[src/rtl/temporizador_descendente_if.sv]
// Control/status bundle for temporizador_descendente: the start/stop/en/load_val
// request side and the count/busy/done status side.
interface temporizador_descendente_if #(
  parameter int WIDTH = 8
);
  logic             start;
  logic             stop;
  logic             en;
  logic [WIDTH-1:0] load_val;
  logic [WIDTH-1:0] count;
  logic             busy;
  logic             done;

  modport master (
    output start, stop, en, load_val,
    input  count, busy, done
  );

  modport slave (
    input  start, stop, en, load_val,
    output count, busy, done
  );
endinterface

[src/rtl/temporizador_descendente.sv]
// Down-counting timer with IDLE/RUN/DONE Moore FSM.
// Loads load_val on start, decrements once per cycle with en high, and
// flags done for the cycle in which the count reaches zero.
// Optional feature: define TEMPORIZADOR_AUTO_RELOAD_EN to reload from
// load_val after DONE instead of returning to IDLE (periodic done pulse).
module temporizador_descendente #(
  parameter int WIDTH = 8
) (
  input  logic                      clk,
  input  logic                      rst,
  temporizador_descendente_if.slave bus
);

  typedef enum logic [1:0] {
    IDLE = 2'd0,
    RUN  = 2'd1,
    DONE = 2'd2
  } state_t;

  localparam logic [WIDTH-1:0] ZERO = '0;
  localparam logic [WIDTH-1:0] ONE  = {{(WIDTH-1){1'b0}}, 1'b1};

  state_t           state_q, state_d;
  logic [WIDTH-1:0] count_q, count_d;
  logic             busy_q, busy_d;
  logic             done_q, done_d;

  // Next-state and next-count decode; busy/done follow the next state so the
  // registered flags always match the state register.
  always_comb begin
    state_d = state_q;
    count_d = count_q;
    case (state_q)
      IDLE: begin
        // start wins over a simultaneous stop here; stop only matters later
        if (bus.start) begin
          if (bus.load_val == ZERO) begin
            state_d = DONE;
            count_d = ZERO;
          end else begin
            state_d = RUN;
            count_d = bus.load_val;
          end
        end
      end
      RUN: begin
        if (bus.stop) begin
          state_d = IDLE;
        end else if (bus.en) begin
          // count <= 1 covers the terminal tick and guards against any wrap
          if (count_q <= ONE) begin
            state_d = DONE;
            count_d = ZERO;
          end else begin
            count_d = count_q - ONE;
          end
        end
      end
      DONE: begin
        if (bus.stop) begin
          state_d = IDLE;
        end else begin
`ifdef TEMPORIZADOR_AUTO_RELOAD_EN
          if (bus.load_val == ZERO) begin
            state_d = DONE;
            count_d = ZERO;
          end else begin
            state_d = RUN;
            count_d = bus.load_val;
          end
`else
          state_d = IDLE;
          count_d = ZERO;
`endif
        end
      end
      default: begin
        state_d = IDLE;
        count_d = ZERO;
      end
    endcase
    busy_d = (state_d == RUN);
    done_d = (state_d == DONE);
  end

  // State, count and status registers with synchronous reset.
  always_ff @(posedge clk) begin
    if (rst) begin
      state_q <= IDLE;
      count_q <= ZERO;
      busy_q  <= 1'b0;
      done_q  <= 1'b0;
    end else begin
      state_q <= state_d;
      count_q <= count_d;
      busy_q  <= busy_d;
      done_q  <= done_d;
    end
  end

  assign bus.count = count_q;
  assign bus.busy  = busy_q;
  assign bus.done  = done_q;

endmodule

[src/flat_wrapper.sv]
// flat-port wrapper written by rule: the top's interface ports become plain ports
module temporizador_descendente_flat 
#(
  parameter int WIDTH = 8
)
  (clk, rst, bus_start, bus_stop, bus_en, bus_load_val, bus_count, bus_busy, bus_done);
  temporizador_descendente_if #(.WIDTH(WIDTH)) bus_i ();
  input  logic clk;
  input  logic rst;
  input wire logic [$bits(bus_i.start)-1:0] bus_start;
  input wire logic [$bits(bus_i.stop)-1:0] bus_stop;
  input wire logic [$bits(bus_i.en)-1:0] bus_en;
  input wire logic [$bits(bus_i.load_val)-1:0] bus_load_val;
  output wire logic [$bits(bus_i.count)-1:0] bus_count;
  output wire logic [$bits(bus_i.busy)-1:0] bus_busy;
  output wire logic [$bits(bus_i.done)-1:0] bus_done;
  assign bus_i.start = bus_start;
  assign bus_i.stop = bus_stop;
  assign bus_i.en = bus_en;
  assign bus_i.load_val = bus_load_val;
  assign bus_count = bus_i.count;
  assign bus_busy = bus_i.busy;
  assign bus_done = bus_i.done;
  temporizador_descendente #(.WIDTH(WIDTH)) u_core (.clk(clk), .rst(rst), .bus(bus_i));
endmodule
[config.mk]
export PLATFORM = ihp-sg13g2
export DESIGN_NAME = temporizador_descendente_flat
export DESIGN_NICKNAME = d
export VERILOG_FILES = /design/src/rtl/temporizador_descendente_if.sv /design/src/rtl/temporizador_descendente.sv /design/src/flat_wrapper.sv
export SDC_FILE = /design/constraint.sdc
export NUM_CORES = 1
export LEC_CHECK = 0
export ABC_AREA = 1
export BUFFER_PORTS_ARGS = -buffer_cell sg13g2_buf_2
export CAP_MARGIN = 20
export CORE_AREA = 18 18 81 84
export CTS_CLUSTER_SIZE = 7
export DETAILED_ROUTE_END_ITERATION = 8
export DIE_AREA = 0 0 99 102
export GPL_TIMING_DRIVEN = 0
export PLACE_DENSITY_LB_ADDON = 0.15
export RECOVER_POWER = 50
export SYNTH_ARGS = -nofsm -noshare
export SYNTH_HDL_FRONTEND = slang
export SYNTH_SLANG_ARGS = --single-unit
[constraint.sdc]
create_clock -name clk -period 1.2 [get_ports clk]
set_input_delay 0.12 -clock clk [delete_from_list [all_inputs] [get_ports clk]]
set_output_delay 0.12 -clock clk [all_outputs]
set_load 0.005 [all_outputs]
* After elaboration in Yosys (flattened, before gate mapping)
Index checks and enable logic that the tools add are counted.
** Storage, ports and cells
- Input port bits :: 13
- Logic and storage cells :: 30
- Register bits :: 12
** Operators by class
- Eq/ne operators :: 8
- Reductions and logical operators :: 3
- Magnitude comparators :: 1
- Mux-type cells :: 13
- Add/sub/neg operators :: 1
** Operator list (number)
- $mux 8 :: 6
- $pmux 8 s3 :: 1
- $mux 2 :: 5
- $le 8x1->1 const B :: 1
- $logic_not 8->1 :: 1
- $ne 2x2->1 const B :: 4
- $sub 8x1->8 const B :: 1
- $eq 2x1->1 const B :: 2
- $eq 2x2->1 const B :: 2
- $pmux 2 s2 :: 1
- $reduce_and 4->1 :: 1
- $logic_not 2->1 :: 1

* Longest topological paths before layout
Gate-level depths: netlist of run 1.
- Depth after elaboration :: 6
- Depth in mapped cells :: 8

* Least setup slack after synthesis of run 1
Ideal clock, no wire load.
- Kind :: flip-flop to flip-flop
- From :: register u_core.count_q[0], in the netlist u_core.bus.count[0]
- To :: register u_core.count_q[7], in the netlist u_core.bus.count[7]
- Stages on the path, launching flop included :: 7
- Path buffers :: 0
- Required time :: 1079 ps
- Arrival time :: 667 ps
- Library setup time :: 121 ps
- Setup slack :: 412 ps
- Period minus slack after synthesis :: 788 ps
- Cells stage by stage :: dfrbpq_1 > nor3_2 > nand3_1 > nand2_1 > nand2_2 > nand2_2 > a21oi_2
** On the way
- Cells in the longest elaborated chain, start to end :: 5
- Elaborated cells between the ends (all ways) :: 6
- Those cells by class :: add/sub (1); order compare (1); mux (4)
** Ends and longest elaborated chain
- start: declaration :: line temporizador_descendente.sv:24 : logic [WIDTH-1:0] count_q, count_d;
- start signal: assignment :: line temporizador_descendente.sv:95 : count_q <= count_d;
- $sub 8x1->8 or $le 8x1->1 (tied branches) :: line temporizador_descendente.sv:55, temporizador_descendente.sv:51
- $mux 8 (*) :: line temporizador_descendente.sv:51 : if (count_q <= ONE) begin
- $mux 8 (*) :: line temporizador_descendente.sv:49 : end else if (bus.en) begin
- $mux 8 (*) :: line temporizador_descendente.sv:47 : if (bus.stop) begin
- $pmux 8 s3 (*) :: line temporizador_descendente.sv:33 : case (state_q)
Every way passes the cells marked *; elsewhere a longest branch is shown, timed or not. The select of a mux whose other input is x is not followed.
A chain may end at the register's enable or synchronous reset.

==> flow_metrics.tcl, run 1 <==
set metrics [dict create \
    grt_max_degree 9 \
    finalHoldViolCount 0 \
    start_util 0.3118 \
    crit_cells 6 \
    clk-insertion-delay-late_ps 170 \
    rsz0062_at_grt "false" \
    crit_chain "nor2_2 -> o21ai_1 -> nand2_2 -> inv_4 -> o21ai_1 -> a21oi_1" \
    cts_max_level 1 \
    ys_types 18 \
    cp-endpoint "u_core.bus.count[0]" \
    reg2regPathDepth 6 \
    antenna_found_initial 0 \
    p_int_mw 0.6083 \
    regArea_um2 489.9 \
    die_h_um 102 \
    grt_pass1_wl_um 4276 \
    synth_area_leaders "dfrbpq_1 39%, a21oi_1 11%, nand2_1 10%" \
    wl_per_cell_um 20.08 \
    worstReg2RegEnd "u_core.bus.count[0]" \
    vias_per_cell 5.023 \
    netlist.area_leader.share 0.3919 \
    cts_resized 0 \
    wl_um 2611 \
    drc 0 \
    hpwlAfterDp_um 2153 \
    grtUsageTotal 0.03995 \
    syn_to_final_growth_pct 22.50 \
    worstPathRequired_ps 1240 \
    p_sw_frac 0.2570 \
    cts_tree "built" \
    drv_fanout 0 \
    tightest_slew_ps 175.8 \
    ir_drop_uv 3862 \
    yosys_warnings 1 \
    cts_buffers 3 \
    portBuffers 22 \
    grt_overflow 0 \
    finalHoldWorstSlack_ps 88.66 \
    yosys_register_bits 10 \
    yosysSeqAreaShare 0.3919 \
    netlist_area_um2 1250 \
    p_comb_frac 0.215 \
    drt_pass1_iterations 4 \
    finClkSkew_ps 6.069 \
    drtAntennaViolNets 0 \
    critPathMostFrequentCell "o21ai_1" \
    cts_root_buf "buf_2" \
    synth_area_leader_cell "dfrbpq_1" \
    syn_inst 95 \
    startpoint "u_core.bus.done" \
    fillers 281 \
    critPathMaxFanout 8 \
    rrSetupSlack_ps 290 \
    p_switching_mw 0.2104 \
    cts_setup_buffers 0 \
    via_count 653 \
    cp.buffers_inverters 1 \
    place.gp.congestion 0.4763 \
    pwr-share-seq 0.624 \
    synth_flop_cell "dfrbpq_1" \
    startpoint_type "register" \
    slowest_delay_ps 250 \
    clock_sinks 10 \
    worstPathArrival_ps 950 \
    path_clk_slew_ps 60 \
    power_leakage_nw 157.0 \
    slew_viol_final 0 \
    drive_above_1_share 0.2231 \
    criticalPathCategory "reg -> reg" \
    die_w_um 99 \
    dieArea_um2 10100 \
    slew-limit-headroom 0.9299 \
    fp-row-count 17 \
    min_period_ps 908.8 \
    final_nets 145 \
    drt_iter0_drc 22 \
    cts_max_path_buffers 2 \
    hold_path_class "in -> reg" \
    clockPowerShare 0.161 \
    core_um2 4010 \
    avgSynthCellArea_um2 13.16 \
    nWellTaps 0 \
    cts_hold_buf 0 \
    place_inst 127 \
    end_kind "register" \
    grt_pass1_vias 717 \
    fin_cells 130 \
    num_antenna_cells 0 \
    timing.final.crit_share 0.7574 \
    slowest_stage "dfrbpq_1" \
    drv_cap 0 \
    outcome "finished, final reports clean" \
    setup_viol 0 \
    setup_tns_ps 0 \
    r2r-start "u_core.bus.done" \
    crit_family "flip-flops" \
    p_per_area_nw_per_um2 534.8 \
    timing.fmax_mhz 1100 \
    io_pins 23 \
    multi_input_area_um2 691.3 \
]
-- cells in the final DEF (no fill, tap or decap), drive strengths merged, types with 3 or more instances in the layout --
cell,synthesis,layout
inv,10,10
tiehi,1,10
xnor2,3,3
a21oi,18,18
dfrbpq,10,10
nand3,4,4
nor2,11,11
buf,0,26
o21ai,10,10
nand2,22,22
-- power groups by stage --
stage / logic, mW / clock network (mW) / registers (mW)
CTS: 0.185 / 0.139 / 0.512
finish: 0.176 / 0.132 / 0.511
global route: 0.203 / 0.154 / 0.513
detailed placement: 0.184 / 0 / 0.521
global placement: 0.183 / 0 / 0.519
floorplan: 0.118 / 0 / 0.516
-- synthesized netlist by cell type (2+ instances only) --
| cell | count |
|---|---|
| nand2_2 | 4 |
| a21oi_1 | 15 |
| inv_1 | 8 |
| nor3_2 | 2 |
| o21ai_1 | 10 |
| nor2_2 | 3 |
| xnor2_1 | 3 |
| nand2_1 | 18 |
| nand2b_1 | 2 |
| a21oi_2 | 3 |
| dfrbpq_1 | 10 |
| nor2_1 | 8 |
| nand3_1 | 4 |
-- logic make-up after synthesis --
family / count (synthesis) / synth area share
AOI/OAI and AO/OA: 28 / 0.2163
xor gates and xnor gates: 3 / 0.03483
buffers and inverters: 10 / 0.04935
DFF: 10 / 0.3919
other: 1 / 0.005806
and+or+nand+nor: 43 / 0.3019
-- how the worst min path moves through the flow --
stage	from	end	slack (ps)	cells after the start
after detailed placement	rst	u_core.bus.count[7]	270	2
after global placement	rst	u_core.bus.count[7]	270	2
after CTS	rst	u_core.bus.count[7]	80	2
after floorplan	rst	u_core.bus.count[7]	170	1
final	rst	u_core.bus.count[7]	90	2
after global routing	rst	u_core.bus.count[7]	70	2
-- stage by stage --
step	area, um2	worst slack [ps]	power [mW]	utilization
2_1_floorplan	1315	412.1	0.6344	-
3_3_place_gp	1515	299.5	0.7026	0.3778
3_5_place_dp	1522	296.9	0.7052	0.3796
4_1_cts	1550	271.9	0.8357	0.3864
5_1_grt	1531	130.5	0.8704	0.3819
6_report	1531	291.2	0.8189	0.3819
-- layer usage --
metal | routed length [um] | global-route usage | vias to the layer above | share of wire
Metal5 | 0 | 0 | - | 0
Metal2 | 1438 | 0.1006 | 261 | 0.55
Metal3 | 1128 | 0.06206 | 9 | 0.43
Metal1 | - | - | 383 | -
Metal4 | 44 | 0.0009403 | 0 | 0.017
-- worst reg2reg max path: cells and delay by family (launching register included) --
kind                   cells  stage delay [ps]
AO/OA/AOI/OAI              3              210
buffers and inverters      1               90
flip-flops                 1              250
AND/OR/NAND/NOR            2              250
-- area by class of cell --
class | instances | share of cell area
Multi-Input combinational cell | 74 | 0.4514
Sequential cell | 10 | 0.3199
Timing Repair Buffer | 23 | 0.1232
Tie cell | 10 | 0.04739
Inverter | 10 | 0.04028
Clock buffer | 3 | 0.01777
-- state kept, by name, summed over array words and instances (netlist names) --
signal / flops
u_core.bus.done: 1
u_core.state_q: 1
u_core.bus.count: 8
Power figures use the tool's default switching activity.
==> run 2, diff against run 1 <==
==> constraint.sdc (replaced) <==
create_clock -name clk -period 0.8 [get_ports clk]
set_input_delay 0.08 -clock clk [delete_from_list [all_inputs] [get_ports clk]]
set_output_delay 0.08 -clock clk [all_outputs]
set_load 0.005 [all_outputs]
==> run 2 against run 1 <==
The flow now finishes with violations (setup timing). Global-route usage grew 0.31 points. Design area rose by 21%. Sequential power rose by 50%. Sequential share of layout area fell by 4.6 points. Non-clock buffer count increased by 20. Largest power group unchanged.
==> flow_metrics.tcl, run 2 (synthesized netlist as in run 1, its figures left out) <==
set metrics [dict create \
    outcome "finished, violations left" \
    violations "setup timing" \
    setup_tns_ps -203.7 \
    fp-row-count 17 \
    setup_viol 10 \
    timing.final.crit_share 1.057 \
    fin_ws_ps -45.86 \
    drc 0 \
    reg2regPathDepth 7 \
    cts_max_level 1 \
    wl_per_cell_um 20.25 \
    timing.fmax_mhz 1182 \
    syn_to_final_growth_pct 48.48 \
    drt_pass1_iterations 4 \
    start_util 0.3118 \
    whs_path_depth 2 \
    clk-insertion-delay-late_ps 170 \
    drv_cap 0 \
    worstPathArrival_ps 900 \
    tightest_slew_ps 154.9 \
    final_common_cell "buf_2" \
    whs_endpoint "u_core.bus.count[7]" \
    largest_reg_flops 8 \
    grt_pass1_wl_um 4665 \
    finalHoldWorstSlack_ps 56.96 \
    wl_um 3037 \
    criticalPathCategory "reg -> reg" \
    die_h_um 102 \
    min_period_ps 845.9 \
    fin_cells 150 \
    p_per_area_nw_per_um2 743.0 \
    drtAntennaViolNets 0 \
    hpwlAfterDp_um 2153 \
    clock_sinks 10 \
    power_leakage_nw 142.2 \
    cts_buffers 3 \
    core_um2 4010 \
    multi_input_area_um2 769.3 \
    cts_hold_buf 0 \
    dieArea_um2 10100 \
    drive_above_1_share 0.5067 \
    grt_max_degree 9 \
    place.gp.congestion 0.4763 \
    finClkSkew_ps 7.055 \
    path_clk_slew_ps 60 \
    grtUsageTotal 0.04307 \
    r2r-start "u_core.bus.done" \
    cts_tree "built" \
    vias_per_cell 4.880 \
    fillers 265 \
    regArea_um2 508.0 \
    io_pins 23 \
    finalHoldViolCount 0 \
    startpoint_type "register" \
    antenna_found_initial 0 \
    p_total_mw 1.379 \
    rrSetupSlack_ps -50 \
    top_register "u_core.bus.count" \
    hold_path_class "in -> reg" \
    num_antenna_cells 0 \
    via_count 732 \
    nWellTaps 0 \
    grt_pass1_vias 781 \
    worstHoldStart "rst" \
    rsz0062_at_grt "true" \
    ir_drop_uv 3663 \
    end_kind "register" \
    final_nets 165 \
    critPathMaxFanout 5 \
    portBuffers 22 \
    drv_fanout 0 \
    worstPathRequired_ps 850 \
    final_cell_mix "28 x buf_2, 14 x buf_1, 12 x a21oi_2" \
    cts_max_path_buffers 2 \
    worstReg2RegEnd "u_core.bus.count[0]" \
    drt_iter0_drc 18 \
    cts_root_buf "buf_2" \
    place_inst 127 \
    dpl_cell_area_um2 1522 \
    grt_overflow 0 \
    slew_viol_final 0 \
    slew-limit-headroom 0.9382 \
    fin_area_um2 1856 \
    die_w_um 99 \
]
[run 2: changes by cell type in the layout (fill, tap and decap cells not counted), sizes merged]
cell,delta
buf,+20
[run 2: worst max path at each step]
stage                                      to  cells past startpoint           startpoint
final                     u_core.bus.count[0]                      7      u_core.bus.done
after CTS                 u_core.bus.count[1]                      6  u_core.bus.count[4]
after global placement    u_core.bus.count[0]                      6      u_core.bus.done
after global routing      u_core.bus.count[0]                      7      u_core.bus.done
after detailed placement  u_core.bus.count[1]                      6      u_core.bus.done
after floorplan           u_core.bus.count[7]                      6  u_core.bus.count[0]
[run 2: what timing repair did]
action | 4_1_cts | 5_1_grt
setup buffers | 14 | 6
gates resized for setup | 12 | 25
endpoints found under the hold margin | 0 | 0
pin swaps | 7 | 13
endpoints found under the setup margin | 10 | 10
[run 2: cell type report]
| class | count | area share |
|---|---|---|
| Inverter | 10 | 0.03519 |
| Clock buffer | 3 | 0.01466 |
| Tie cell | 10 | 0.03910 |
| Timing Repair Buffer | 43 | 0.2229 |
| Sequential cell | 10 | 0.2737 |
| Multi-Input combinational cell | 74 | 0.4145 |
[run 2: metal layers]
layer | up-vias | GRT usage | routed length (um)
Metal5 | - | 0 | 0
Metal2 | 291 | 0.1091 | 1709
Metal1 | 422 | - | -
Metal4 | 0 | 0.001881 | 90
Metal3 | 19 | 0.06577 | 1237
[run 2: worst max-delay path, stage by stage (launching register included)]
cell and delay [ps]:
dfrbpq_2 220, inv_1 50, a21oi_2 50, nand2_1 50, nand2_2 80, buf_2 120
a21oi_1 90, a21oi_2 70
[run 2: stage by stage]
stage,util,setup WS [ps]
final,0.4629,-45.86
after global routing,0.4629,-100.1
after CTS,0.4213,-42.77
after detailed placement,0.3796,-103.1
after global placement,0.3778,-100.5
after floorplan,-,12.14
[run 2: where the power goes]
group	internal [mW]	switching, mW
sequential	0.741	0.0252
combinational	0.195	0.221
clock	0.0752	0.121
